## config.mk

```make
export PLATFORM = ihp-sg13g2
export DESIGN_NAME = fifo_wr_flat
export DESIGN_NICKNAME = d
export VERILOG_FILES = /design/src/rtl/fifo_pkg.sv /design/src/rtl/fifo_wr_if.sv /design/src/rtl/sync_2ff.sv /design/src/rtl/fifo_wr.sv /design/src/flat_wrapper.sv
export SDC_FILE = /design/constraint.sdc
export NUM_CORES = 1
export LEC_CHECK = 0
export BUFFER_PORTS_ARGS = -buffer_cell sg13g2_buf_2
export CELL_PAD_IN_SITES_DETAIL_PLACEMENT = 0
export CELL_PAD_IN_SITES_GLOBAL_PLACEMENT = 2
export CORE_MARGIN = 20
export CORE_UTILIZATION = 35
export CTS_CLUSTER_DIAMETER = 40
export DETAILED_ROUTE_END_ITERATION = 12
export PLACE_DENSITY = 0.76
export SLEW_MARGIN = 0
export SYNTH_ARGS = -nofsm -noshare
export SYNTH_HDL_FRONTEND = slang
export SYNTH_HIERARCHICAL = 1
export SYNTH_SLANG_ARGS = --single-unit
```

## constraint.sdc

```tcl
create_clock -name wr_clk -period 1.8 [get_ports wr_clk]
set_clock_uncertainty 0.05 [all_clocks]
set_input_delay 0.27 -clock wr_clk [delete_from_list [all_inputs] [get_ports wr_clk]]
set_output_delay 0.27 -clock wr_clk [all_outputs]
set_load 0.005 [all_outputs]
```

## src/rtl/fifo_pkg.sv

```systemverilog
// Shared definitions for the FIFO writer/reader blocks: FSM encodings,
// the burst counter width and its saturating increment.
package fifo_pkg;

    typedef enum logic [1:0] {
        IDLE  = 2'd0,
        DELAY = 2'd1,
        WRITE = 2'd2
    } wr_state_e;

    localparam int BURST_CNT_W = 16;

    function automatic logic [BURST_CNT_W-1:0] sat_inc(input logic [BURST_CNT_W-1:0] v);
        return (&v) ? v : v + 1'b1;
    endfunction

endpackage

```

## src/rtl/fifo_wr_if.sv

```systemverilog
// FIFO write-port bundle between a writer (master) and the FIFO (slave).
//
// Handshake: fifo_wr_en is the valid, ~full is the ready. A word in
// fifo_wr_data transfers on a rising edge where fifo_wr_en=1, full=0 and
// wr_rst_busy=0; empty comes from the read domain and is unsynchronized.
interface fifo_wr_if #(
    parameter int DATA_W = 8
) ();

    logic              empty;
    logic              wr_rst_busy;
    logic              almost_full;
    logic              full;
    logic              fifo_wr_en;
    logic [DATA_W-1:0] fifo_wr_data;

    modport master (
        input  empty,
        input  wr_rst_busy,
        input  almost_full,
        input  full,
        output fifo_wr_en,
        output fifo_wr_data
    );

    modport slave (
        output empty,
        output wr_rst_busy,
        output almost_full,
        output full,
        input  fifo_wr_en,
        input  fifo_wr_data
    );

endinterface

```

## src/rtl/sync_2ff.sv

```systemverilog
// Single-bit two-flop synchronizer with asynchronous active-low reset.
// Shared by the FIFO writer and reader.
module sync_2ff (
    input  logic clk_i,
    input  logic rst_ni,
    input  logic d_i,
    output logic q_o
);

    logic d0_q;
    logic d1_q;

    always_ff @(posedge clk_i or negedge rst_ni) begin
        if (!rst_ni) begin
            d0_q <= 1'b0;
            d1_q <= 1'b0;
        end else begin
            d0_q <= d_i;
            d1_q <= d0_q;
        end
    end

    assign q_o = d1_q;

endmodule

```

## src/rtl/fifo_wr.sv

```systemverilog
// FIFO burst writer: waits DLY_CYCLES after the FIFO reports empty, then
// writes an incrementing pattern until almost_full ends the burst.
module fifo_wr
    import fifo_pkg::*;
#(
    parameter int DLY_CYCLES = 10,
    parameter int DATA_W     = 8
) (
    input  logic                   wr_clk,
    input  logic                   rst_n,
    fifo_wr_if.master              wr_if,
    output logic [BURST_CNT_W-1:0] burst_cnt,
    output logic                   ovf_err,
    output wr_state_e              state_o
);

    localparam int CNT_W = (DLY_CYCLES > 1) ? $clog2(DLY_CYCLES) : 1;
    localparam logic [CNT_W-1:0] CNT_LAST = CNT_W'(DLY_CYCLES - 1);

    logic                   empty_d1;
    wr_state_e              state_q;
    logic [CNT_W-1:0]       dly_cnt_q;
    logic                   wr_en_q;
    logic [DATA_W-1:0]      data_q;
    logic [BURST_CNT_W-1:0] burst_cnt_q;
    logic                   ovf_q;

    sync_2ff u_empty_sync (
        .clk_i  (wr_clk),
        .rst_ni (rst_n),
        .d_i    (wr_if.empty),
        .q_o    (empty_d1)
    );

    // wr_rst_busy dominates everything: the word on the bus is not taken,
    // so data, burst count and overflow flag all hold.
    always_ff @(posedge wr_clk or negedge rst_n) begin
        if (!rst_n) begin
            state_q     <= IDLE;
            dly_cnt_q   <= '0;
            wr_en_q     <= 1'b0;
            data_q      <= '0;
            burst_cnt_q <= '0;
            ovf_q       <= 1'b0;
        end else if (wr_if.wr_rst_busy) begin
            wr_en_q <= 1'b0;
            state_q <= IDLE;
        end else begin
            case (state_q)
                IDLE: begin
                    if (empty_d1) begin
                        state_q   <= DELAY;
                        dly_cnt_q <= '0;
                    end
                end
                DELAY: begin
                    if (dly_cnt_q == CNT_LAST) begin
                        state_q <= WRITE;
                        wr_en_q <= 1'b1;
                    end else begin
                        dly_cnt_q <= dly_cnt_q + 1'b1;
                    end
                end
                WRITE: begin
                    if (wr_en_q && wr_if.full) begin
                        // Write into a full FIFO: abandon the burst, data not consumed.
                        ovf_q   <= 1'b1;
                        wr_en_q <= 1'b0;
                        state_q <= IDLE;
                    end else if (wr_en_q) begin
                        data_q <= data_q + 1'b1;
                        if (wr_if.almost_full) begin
                            wr_en_q     <= 1'b0;
                            state_q     <= IDLE;
                            burst_cnt_q <= sat_inc(burst_cnt_q);
                        end
                    end
                end
                default: begin
                    wr_en_q <= 1'b0;
                    state_q <= IDLE;
                end
            endcase
        end
    end

    assign wr_if.fifo_wr_en   = wr_en_q;
    assign wr_if.fifo_wr_data = data_q;
    assign burst_cnt          = burst_cnt_q;
    assign ovf_err            = ovf_q;
    assign state_o            = state_q;

endmodule
```

## src/flat_wrapper.sv

```systemverilog
// flat-port wrapper written by rule: the top's interface ports become plain ports
module fifo_wr_flat import fifo_pkg::*;
#(
    parameter int DLY_CYCLES = 10,
    parameter int DATA_W     = 8
)
  (wr_clk, rst_n, burst_cnt, ovf_err, state_o, wr_if_empty, wr_if_wr_rst_busy, wr_if_almost_full, wr_if_full, wr_if_fifo_wr_en, wr_if_fifo_wr_data);
  fifo_wr_if #(.DATA_W(DATA_W)) wr_if_i ();
  input  logic wr_clk;
  input  logic rst_n;
  output logic [BURST_CNT_W-1:0] burst_cnt;
  output logic ovf_err;
  output wr_state_e state_o;
  input wire logic [$bits(wr_if_i.empty)-1:0] wr_if_empty;
  input wire logic [$bits(wr_if_i.wr_rst_busy)-1:0] wr_if_wr_rst_busy;
  input wire logic [$bits(wr_if_i.almost_full)-1:0] wr_if_almost_full;
  input wire logic [$bits(wr_if_i.full)-1:0] wr_if_full;
  output wire logic [$bits(wr_if_i.fifo_wr_en)-1:0] wr_if_fifo_wr_en;
  output wire logic [$bits(wr_if_i.fifo_wr_data)-1:0] wr_if_fifo_wr_data;
  assign wr_if_i.empty = wr_if_empty;
  assign wr_if_i.wr_rst_busy = wr_if_wr_rst_busy;
  assign wr_if_i.almost_full = wr_if_almost_full;
  assign wr_if_i.full = wr_if_full;
  assign wr_if_fifo_wr_en = wr_if_i.fifo_wr_en;
  assign wr_if_fifo_wr_data = wr_if_i.fifo_wr_data;
  fifo_wr #(.DLY_CYCLES(DLY_CYCLES), .DATA_W(DATA_W)) u_core (.wr_clk(wr_clk), .rst_n(rst_n), .wr_if(wr_if_i), .burst_cnt(burst_cnt), .ovf_err(ovf_err), .state_o(state_o));
endmodule
```

==> impl_metrics.py, run 1 <==
metrics = {
    "status": {
        "status": "finished, final reports clean",
    },
    "min_path": {
        "hold_path_class": "primary input to register",
    },
    "setup_path": {
        "start_kind": "register",
        "worstPathMaxFanout": 8,
        "crit_family": "simple AND/OR/NAND/NOR gates",
        "worst-setup-path-type": "register to register",
        "cpMaxStageDelayCell": "dfrbpq_1",
        "slowest_delay_ps": 240,
        "cp.required_ps": 1860,
        "worstPathCellList": "nand3b_1 > nor3_2 > buf_1 > nand4_1 > mux2_1",
        "cp-end-kind": "register",
        "arrival_ps": 1380,
        "crit_buf_inv": 1,
    },
    "routing": {
        "wl_metal2_um": 2851,
        "drc": 0,
        "top_layer": "Metal4",
        "vias": 1293,
        "drtIter0Drc": 68,
        "firstDrtPassIters": 4,
        "vias_per_cell": 6.187,
        "wirelength_um": 5360,
        "wl_metal4_um": 37,
        "ant_nets": 0,
        "dr_wl_metal3_um": 2471,
        "avgRoutedWirePerCell_um": 25.65,
    },
    "floorplanning": {
        "initial_core_util_pct": 36.91,
        "die_h_um": 131.4,
        "pin_count": 34,
        "row_count": 23,
        "die_x_um": 131.4,
        "die_area_um2": 17280,
        "tap_cells": 0,
        "core_area_um2": 7929,
    },
    "power_and_ir_drop": {
        "p_sw_share_pct": 16.40,
        "power_w": 0.001530,
        "p_seq_share_pct": 70.0,
        "p_clk_share_pct": 25.3,
        "p_per_area_nw_per_um2": 446.8,
        "internal_power_w": 0.001279,
        "irDropWorstVdd_mv": 2.281,
        "p_leak_nw": 296.6,
        "power_switching_w": 0.0002509,
        "pwr-share-comb_pct": 4.6,
    },
    "clocking": {
        "ctsHoldBuffers": 0,
        "cts-root-buf": "buf_4",
        "cts_inserted_buffers": 9,
        "clock_latency_ps": 230,
        "htreeDepth": 3,
        "path_clk_slew_ps": 40,
        "clock_path_buffers": 2,
        "clock-sinks": 34,
        "cts_setup_buffers": 0,
        "ctsResizeCount": 0,
        "cts_tree": "done",
    },
    "synth": {
        "synth_top_cell_by_area": "dfrbpq_1",
        "yosys-top-cells-area": "dfrbpq_1 (57%), xnor2_1 (5.0%), a21oi_1 (4.0%), nand2_1 (4.0%), nand4_1 (2.6%)",
        "synth-seq-cells": 34,
        "yosys_warnings": 5,
        "ys_seq_area_share_pct": 56.91,
        "syn_area_um2": 2927,
        "syn_avg_cell_area_um2": 18.76,
        "synthDistinctLibCells": 29,
        "synth_nets": 162,
        "netlist_instances": 156,
        "synth_top_flop_cell": "dfrbpq_1",
        "synth_top_area_share_pct": 56.91,
    },
    "layout": {
        "final_cell_area_um2": 3424,
        "syn_to_final_growth_pct": 16.99,
        "fillers": 484,
        "drive_above_1_share_pct": 22.97,
        "final_nets": 211,
        "post-route-util_pct": 43.18,
        "final_cell_mix": "dfrbpq_1 (34), buf_2 (33), nand2_1 (16), inv_1 (15), a21oi_1 (13)",
        "diodes": 0,
        "layout_commonest_cell": "dfrbpq_1",
    },
    "sta": {
        "grt_setup_unrepaired": "no",
        "fmax_mhz": 762.3,
        "worst_slack_ps": 488.1,
        "fin_crit_sh_pct": 72.88,
        "setup_viol": 0,
        "fin_crit_ps": 1312,
        "setup_tns_ps": 0,
        "worstMarginPinSlew_ps": 366.8,
        "drv_slew": 0,
        "drv_fanout": 0,
        "hold_viol_final": 0,
        "slew_headroom_pct": 85.37,
    },
    "placed_design": {
        "postPlaceCellArea_um2": 3260,
        "gp_congestion": 0.4968,
        "dp_hpwl_um": 3976,
        "pre_cts_ws_ps": 389.1,
        "io_buffers": 33,
    },
    "global_routing": {
        "grt_max_degree": 9,
        "antenna_found_initial": 0,
        "grt_first_pass_wirelength_um": 8632,
        "grt_pass1_vias": 1366,
        "grtUsageTotal_pct": 4.592,
        "overflow": 0,
    },
    "job": {
        "drv_cap": 0,
    },
}
sequential cells by signal (all words and copies together) (netlist names):
| register | flops |
|---|---|
| u_core/wr_if.fifo_wr_en | 1 |
| u_core/dly_cnt_q | 4 |
| u_core/burst_cnt | 16 |
| u_core/u_empty_sync/d0_q | 1 |
| u_core/wr_if.fifo_wr_data | 8 |
| u_core/u_empty_sync/q_o | 1 |
| u_core/state_o | 2 |
| u_core/ovf_err | 1 |
worst reg2reg max path: cells and delay by family, from the launching register on:
kind          cells  stage delay (ps)
flops             1              240
mux               1              170
buf+inv           1              180
simple gates      3              560
power groups by stage:
stage / clock (W) / combinational [W] / sequential, W
after detailed placement: 0 / 0.0000711 / 0.00108
after global placement: 0 / 0.0000702 / 0.00108
after floorplan: 0 / 0.0000428 / 0.00108
after CTS: 0.000402 / 0.0000716 / 0.00107
after global routing: 0.000436 / 0.0000809 / 0.00107
final: 0.000388 / 0.0000710 / 0.00107
cells in the mapped netlist, types with 2 or more instances:
cell type and instances:
a21oi_1 13, a22oi_1 2, and2_1 5, and3_1 3, dfrbpq_1 34, inv_1 9
mux2_1 4, nand2_1 16, nand3_1 8, nand3b_1 3, nand4_1 7, nor2_1 4
nor2_2 2, nor3_1 5, nor4_1 5, nor4_2 2, o21ai_1 7, or2_1 3
xnor2_1 10, xor2_1 5
final timing paths:
path / from / cells after the start / to / slack (ps)
hold reg to reg: u_core/u_empty_sync/d0_q$_DFF_PN0_ / 0 / u_core/u_empty_sync/q_o$_DFF_PN0_ / 150
setup / recovery: u_core/wr_if.fifo_wr_en$_DFFE_PN0P_ / 5 / u_core/burst_cnt[14]$_DFFE_PN0P_ / 490
min in group asynchronous: rst_n / 1 / u_core/burst_cnt[4]$_DFFE_PN0P_ / 230
hold / removal: wr_if_empty / 1 / u_core/u_empty_sync/d0_q$_DFF_PN0_ / 80
max in group asynchronous: rst_n / 3 / u_core/wr_if.fifo_wr_data[0]$_DFFE_PN0P_ / 960
setup reg to reg: u_core/wr_if.fifo_wr_en$_DFFE_PN0P_ / 5 / u_core/burst_cnt[14]$_DFFE_PN0P_ / 490
metal layers:
metal   vias up  track usage (%)
Metal1      678                -
Metal4        0                0
Metal3       10            7.680
Metal2      605            11.09
Metal5        -                0
kinds of logic after synthesis:
kind of cell,share of synthesized area [%]
and+or+nand+nor,23.56
DFF,56.91
AOI/OAI and AO/OA,7.375
xor gates and xnor gates,7.440
buffers and inverters,2.232
muxes,2.480
cell type report:
class / instances / area, um2 / area share [%]
flip-flops and latches: 34 / 1666 / 48.65
repair buffers: 40 / 350.2 / 10.23
multi-input cells: 111 / 1196 / 34.92
inverters: 9 / 48.99 / 1.431
clock inverters: 6 / 32.66 / 0.9539
clock buffers: 9 / 130.6 / 3.816
stage by stage:
stage / cells / hold WS, ps
finish: 209 / 77.98
CTS: 209 / 68.39
global route: 209 / 54.95
floorplan: 156 / 133.6
detailed placement: 194 / 138.0
global placement: 194 / 135.7
Note: power is estimated with default switching activity, not from simulation.
==> run 2, diff against run 1 <==
Settings changed: CORE_UTILIZATION 35 to 33, PLACE_DENSITY 0.76 to 0.75.
Clock period 1.8 ns to 1.2 ns, I/O delays scaled along.
==> impl_metrics.py, run 2 (same netlist as run 1, synthesis figures left out) <==
metrics = {
    "status": {
        "status": "finished, final reports clean",
    },
    "layout": {
        "syn_to_final_growth_pct": 22.32,
        "diodes": 0,
        "final_cell_area_um2": 3580,
        "post-route-util_pct": 42.16,
        "layout_commonest_cell": "dfrbpq_1",
        "final_nets": 228,
        "drive_above_1_share_pct": 22.12,
        "largest_reg_flops": 16,
        "final_cell_mix": "dfrbpq_1 (34), buf_2 (33), buf_1 (21), nand2_1 (16), inv_1 (15)",
    },
    "routing": {
        "dr_wl_metal3_um": 2606,
        "ant_nets": 0,
        "avgRoutedWirePerCell_um": 24.03,
        "drc": 0,
        "wl_metal2_um": 2689,
        "firstDrtPassIters": 4,
        "vias_per_cell": 5.951,
        "wl_metal4_um": 135,
        "wirelength_um": 5431,
        "vias": 1345,
        "drtIter0Drc": 79,
    },
    "setup_path": {
        "crit_buf_inv": 0,
        "worstPathCellList": "nand2b_2 > or4_1 > nor3_1 > xnor2_1",
        "cpMaxStageDelayCell": "or4_1",
        "reg2reg_slack_ps": 100,
        "timing.rr.end": "u_core/burst_cnt[7]$_DFFE_PN0P_",
        "r2r_start": "u_core/state_o[0]$_DFFE_PN0P_",
        "start_kind": "register",
        "worstPathMaxFanout": 6,
        "crit_family": "simple AND/OR/NAND/NOR gates",
        "cp.required_ps": 1240,
        "worst-setup-path-type": "register to register",
        "cp-end-kind": "register",
        "arrival_ps": 1150,
        "slowest_delay_ps": 270,
        "reg2regPathDepth": 4,
    },
    "sta": {
        "fin_crit_ps": 1103,
        "slew_headroom_pct": 89.65,
        "fmax_mhz": 906.4,
        "worst_slack_ps": 96.71,
        "setup_viol": 0,
        "drv_fanout": 0,
        "drv_slew": 0,
        "grt_setup_unrepaired": "no",
        "fin_crit_sh_pct": 91.94,
        "hold_viol_final": 0,
        "worstMarginPinSlew_ps": 259.6,
        "setup_tns_ps": 0,
    },
    "global_routing": {
        "grtUsageTotal_pct": 4.457,
        "antenna_found_initial": 0,
        "grt_pass1_vias": 1415,
        "grt_max_degree": 9,
        "grt_first_pass_wirelength_um": 8748,
        "overflow": 0,
    },
    "clocking": {
        "cts_inserted_buffers": 9,
        "ctsResizeCount": 0,
        "htreeDepth": 3,
        "clock_path_buffers": 2,
        "clock_latency_ps": 220,
        "path_clk_slew_ps": 40,
        "cts-root-buf": "buf_4",
        "cts_tree": "done",
        "clock-sinks": 34,
    },
    "power_and_ir_drop": {
        "p_leak_nw": 319.4,
        "pwr-share-comb_pct": 5.1,
        "internal_power_w": 0.001925,
        "p_sw_share_pct": 15.78,
        "p_seq_share_pct": 70.4,
        "power_w": 0.002286,
        "power_switching_w": 0.0003606,
        "p_per_area_nw_per_um2": 638.5,
        "p_clk_share_pct": 24.5,
        "irDropWorstVdd_mv": 2.886,
    },
    "floorplanning": {
        "die_h_um": 134.2,
        "initial_core_util_pct": 34.47,
        "row_count": 24,
        "die_x_um": 134.2,
        "die_area_um2": 18000,
        "tap_cells": 0,
        "core_area_um2": 8491,
        "pin_count": 34,
    },
    "placed_design": {
        "pre_cts_ws_ps": 29.17,
        "dp_hpwl_um": 4300,
        "io_buffers": 33,
        "gp_congestion": 0.4967,
        "postPlaceCellArea_um2": 3386,
    },
    "job": {
        "drv_cap": 0,
    },
    "min_path": {
        "hold_path_class": "primary input to asynchronous set/reset pin",
    },
}
[run 2: cell types whose count changed in the layout (fill, tap and decap cells not counted), sizes merged]
cell / before / now
dlygate4sd3: 0 / 1
buf: 49 / 65
[run 2: worst max path at each step]
| stage | startpoint | to | slack, ps | cells past startpoint |
|---|---|---|---|---|
| CTS | u_core/burst_cnt[1]$_DFFE_PN0P_ | u_core/burst_cnt[4]$_DFFE_PN0P_ | 70 | 4 |
| global placement | wr_if_full | u_core/burst_cnt[4]$_DFFE_PN0P_ | 20 | 5 |
| floorplan | u_core/state_o[0]$_DFFE_PN0P_ | u_core/burst_cnt[4]$_DFFE_PN0P_ | 110 | 4 |
| global route | u_core/state_o[0]$_DFFE_PN0P_ | u_core/burst_cnt[7]$_DFFE_PN0P_ | 3 | 4 |
| finish | u_core/state_o[0]$_DFFE_PN0P_ | u_core/burst_cnt[7]$_DFFE_PN0P_ | 100 | 4 |
| detailed placement | wr_if_full | u_core/burst_cnt[4]$_DFFE_PN0P_ | 30 | 5 |
[run 2: repair_timing]
action,4_1_cts,5_1_grt
setup buffers,0,1
setup endpoints to repair,0,5
hold buffers,1,0
hold endpoints to repair,1,0
[run 2: power by group through the flow]
stage / Clock [W] / Sequential, W / Combinational (W)
2_1_floorplan: 0 / 0.00162 / 0.0000642
3_5_place_dp: 0 / 0.00163 / 0.000115
3_3_place_gp: 0 / 0.00162 / 0.000111
5_1_grt: 0.000618 / 0.00161 / 0.000133
4_1_cts: 0.000578 / 0.00161 / 0.000119
6_report: 0.000560 / 0.00161 / 0.000117
[run 2: metrics by stage]
step / hold slack (ps) / cells
2_1_floorplan: 133.6 / 156
3_3_place_gp: 137.0 / 209
3_5_place_dp: 134.2 / 209
4_1_cts: 145.5 / 225
5_1_grt: 139.0 / 226
6_report: 145.1 / 226
[run 2: final cells by class]
type,instances,area [um2]
Multi-Input combinational cell,111,1196
Sequential cell,34,1666
Clock buffer,9,130.6
Inverter,9,48.99
Fill cell,538,4912
Timing Repair Buffer,57,506.2
Clock inverter,6,32.66
[run 2: metal layers]
metal   GRT usage, %  share of wire [%]
Metal5             0                  0
Metal4       0.07991                2.5
Metal3         7.424                 48
Metal2         10.74                 50
==> run 3, diff against run 2 <==
--- a/config.mk
+++ b/config.mk
@@ -7,4 +7,5 @@
 export LEC_CHECK = 0
 export BUFFER_PORTS_ARGS = -buffer_cell sg13g2_buf_2
+export CAP_MARGIN = 20
 export CELL_PAD_IN_SITES_DETAIL_PLACEMENT = 0
 export CELL_PAD_IN_SITES_GLOBAL_PLACEMENT = 2
==> constraint.sdc (replaced) <==
create_clock -name wr_clk -period 1.2 [get_ports wr_clk]
set_clock_uncertainty 0.05 [all_clocks]
set_input_delay 0.06 -clock wr_clk [delete_from_list [all_inputs] [get_ports wr_clk]]
set_output_delay 0.06 -clock wr_clk [all_outputs]
set_load 0.02 [all_outputs]
==> impl_metrics.py, run 3 (same netlist as run 1, synthesis figures left out) <==
metrics = {
    "global_routing": {
        "antenna_found_initial": 0,
        "grt_pass1_vias": 1356,
        "grtUsageTotal_pct": 4.514,
        "overflow": 0,
        "grt_first_pass_wirelength_um": 8488,
        "grt_max_degree": 9,
    },
    "layout": {
        "syn_to_final_growth_pct": 22.63,
        "layout_commonest_cell": "buf_2",
        "final_cell_mix": "buf_2 (35), dfrbpq_1 (33), buf_1 (21), nand2_1 (16), inv_1 (15)",
        "diodes": 0,
        "final_nets": 229,
        "final_cell_area_um2": 3589,
        "largest_reg_flops": 16,
        "post-route-util_pct": 42.27,
        "drive_above_1_share_pct": 22.91,
    },
    "floorplanning": {
        "initial_core_util_pct": 34.47,
        "row_count": 24,
        "die_x_um": 134.2,
        "die_area_um2": 18000,
        "pin_count": 34,
        "tap_cells": 0,
        "core_area_um2": 8491,
        "die_h_um": 134.2,
    },
    "setup_path": {
        "critPathLaunch": "u_core/state_o[0]$_DFFE_PN0P_",
        "start_kind": "register",
        "worstPathMaxFanout": 6,
        "cpMaxStageDelayCell": "or4_1",
        "reg2reg_slack_ps": 90,
        "worstPathCellList": "nand2b_2 > or4_1 > nor4_1 > xor2_1",
        "crit_family": "simple AND/OR/NAND/NOR gates",
        "cp-end-kind": "register",
        "slowest_delay_ps": 270,
        "cp.required_ps": 1250,
        "crit_buf_inv": 0,
        "arrival_ps": 1170,
        "worst-setup-path-type": "register to register",
        "r2r_start": "u_core/state_o[0]$_DFFE_PN0P_",
    },
    "sta": {
        "fin_crit_sh_pct": 92.89,
        "grt_setup_unrepaired": "yes",
        "hold_viol_final": 0,
        "setup_viol": 0,
        "fin_crit_ps": 1115,
        "worstMarginPinSlew_ps": 261.8,
        "drv_fanout": 0,
        "slew_headroom_pct": 89.56,
        "setup_tns_ps": 0,
        "fmax_mhz": 897.1,
        "drv_slew": 0,
    },
    "routing": {
        "wl_metal4_um": 68,
        "avgRoutedWirePerCell_um": 23.98,
        "ant_nets": 0,
        "wirelength_um": 5444,
        "wl_metal2_um": 2746,
        "firstDrtPassIters": 4,
        "top_layer": "Metal5",
        "vias_per_cell": 5.767,
        "drc": 0,
        "drtIter0Drc": 43,
        "vias": 1309,
        "dr_wl_metal3_um": 2626,
    },
    "min_path": {
        "worstHoldStart": "wr_if_almost_full",
        "hold_path_class": "primary input to register",
    },
    "placed_design": {
        "gp_congestion": 0.4975,
        "postPlaceCellArea_um2": 3358,
        "dp_hpwl_um": 4223,
        "io_buffers": 33,
    },
    "clocking": {
        "cts_tree": "done",
        "htreeDepth": 3,
        "clock_latency_ps": 230,
        "clock_path_buffers": 2,
        "path_clk_slew_ps": 40,
        "clock-sinks": 34,
        "cts_inserted_buffers": 9,
        "cts-root-buf": "buf_4",
    },
    "job": {
        "drv_cap": 0,
    },
    "power_and_ir_drop": {
        "p_per_area_nw_per_um2": 638.3,
        "irDropWorstVdd_mv": 7.950,
        "p_leak_nw": 319.7,
    },
    "status": {
        "status": "finished, final reports clean",
    },
}
[run 3: changes by cell type in the layout (fill, tap and decap cells not counted)]
cell / delta
dfrbpq_1: -1
dfrbpq_2: +1
nor4_2: +1
buf_4: -1
buf_8: -1
dlygate4sd3_1: +1
buf_2: +2
nor4_1: -1
[run 3: repair_timing]
| item | CTS | global route |
|---|---|---|
| setup buffers | 0 | 3 |
| endpoints found under the hold margin | 2 | 0 |
| endpoints found under the setup margin | 0 | 11 |
| hold buffers | 2 | 0 |
| gates resized for setup | 0 | 2 |
[run 3: metal layers]
| metal | vias up | GRT usage (%) |
|---|---|---|
| Metal5 | - | 0 |
| Metal4 | 2 | 0 |
| Metal3 | 20 | 7.564 |
| Metal2 | 571 | 10.90 |
| Metal1 | 716 | - |
[run 3: report_power, final]
part / switching [W] / internal [W] / total, W
logic: 0.0000630 / 0.0000575 / 0.000121
clock network: 0.000273 / 0.000289 / 0.000562
registers: 0.0000311 / 0.00158 / 0.00161
total: 0.000367 / 0.00192 / 0.00229
[run 3: final cells by class]
| type | count | area, um2 |
|---|---|---|
| Fill cell | 538 | 4903 |
| Sequential cell | 34 | 1667 |
| Multi-Input combinational cell | 111 | 1207 |
| Timing Repair Buffer | 58 | 502.6 |
| Clock buffer | 9 | 130.6 |
| Inverter | 9 | 48.99 |
| Clock inverter | 6 | 32.66 |
[run 3: worst register-to-register path: stages, from the launching register on]
cell and delay, ps:
dfrbpq_1 190, nand2b_2 170, or4_1 270, nor4_1 170, xor2_1 130
[run 3: per-stage QoR]
stage / power, W / hold slack [ps] / instances / setup slack (ps)
floorplan: 0.001688 / 42.23 / 156 / 58.96
global placement: 0.001734 / 102.6 / 207 / 84.10
detailed placement: 0.001742 / 102.5 / 207 / 70.03
CTS: 0.002316 / 5.315 / 224 / 47.34
global route: 0.002378 / 18.25 / 227 / -32.49
finish: 0.002291 / 25.19 / 227 / 85.35
[run 3: worst paths after layout]
check                                                      endpoint  depth (start not counted)
setup / recovery                    u_core/burst_cnt[8]$_DFFE_PN0P_                          4
hold / removal                  u_core/wr_if.fifo_wr_en$_DFFE_PN0P_                          3
setup reg to reg                    u_core/burst_cnt[8]$_DFFE_PN0P_                          4
hold reg to reg                   u_core/u_empty_sync/q_o$_DFF_PN0_                          0
max in group asynchronous           u_core/burst_cnt[2]$_DFFE_PN0P_                          2
min in group asynchronous  u_core/wr_if.fifo_wr_data[7]$_DFFE_PN0P_                          1
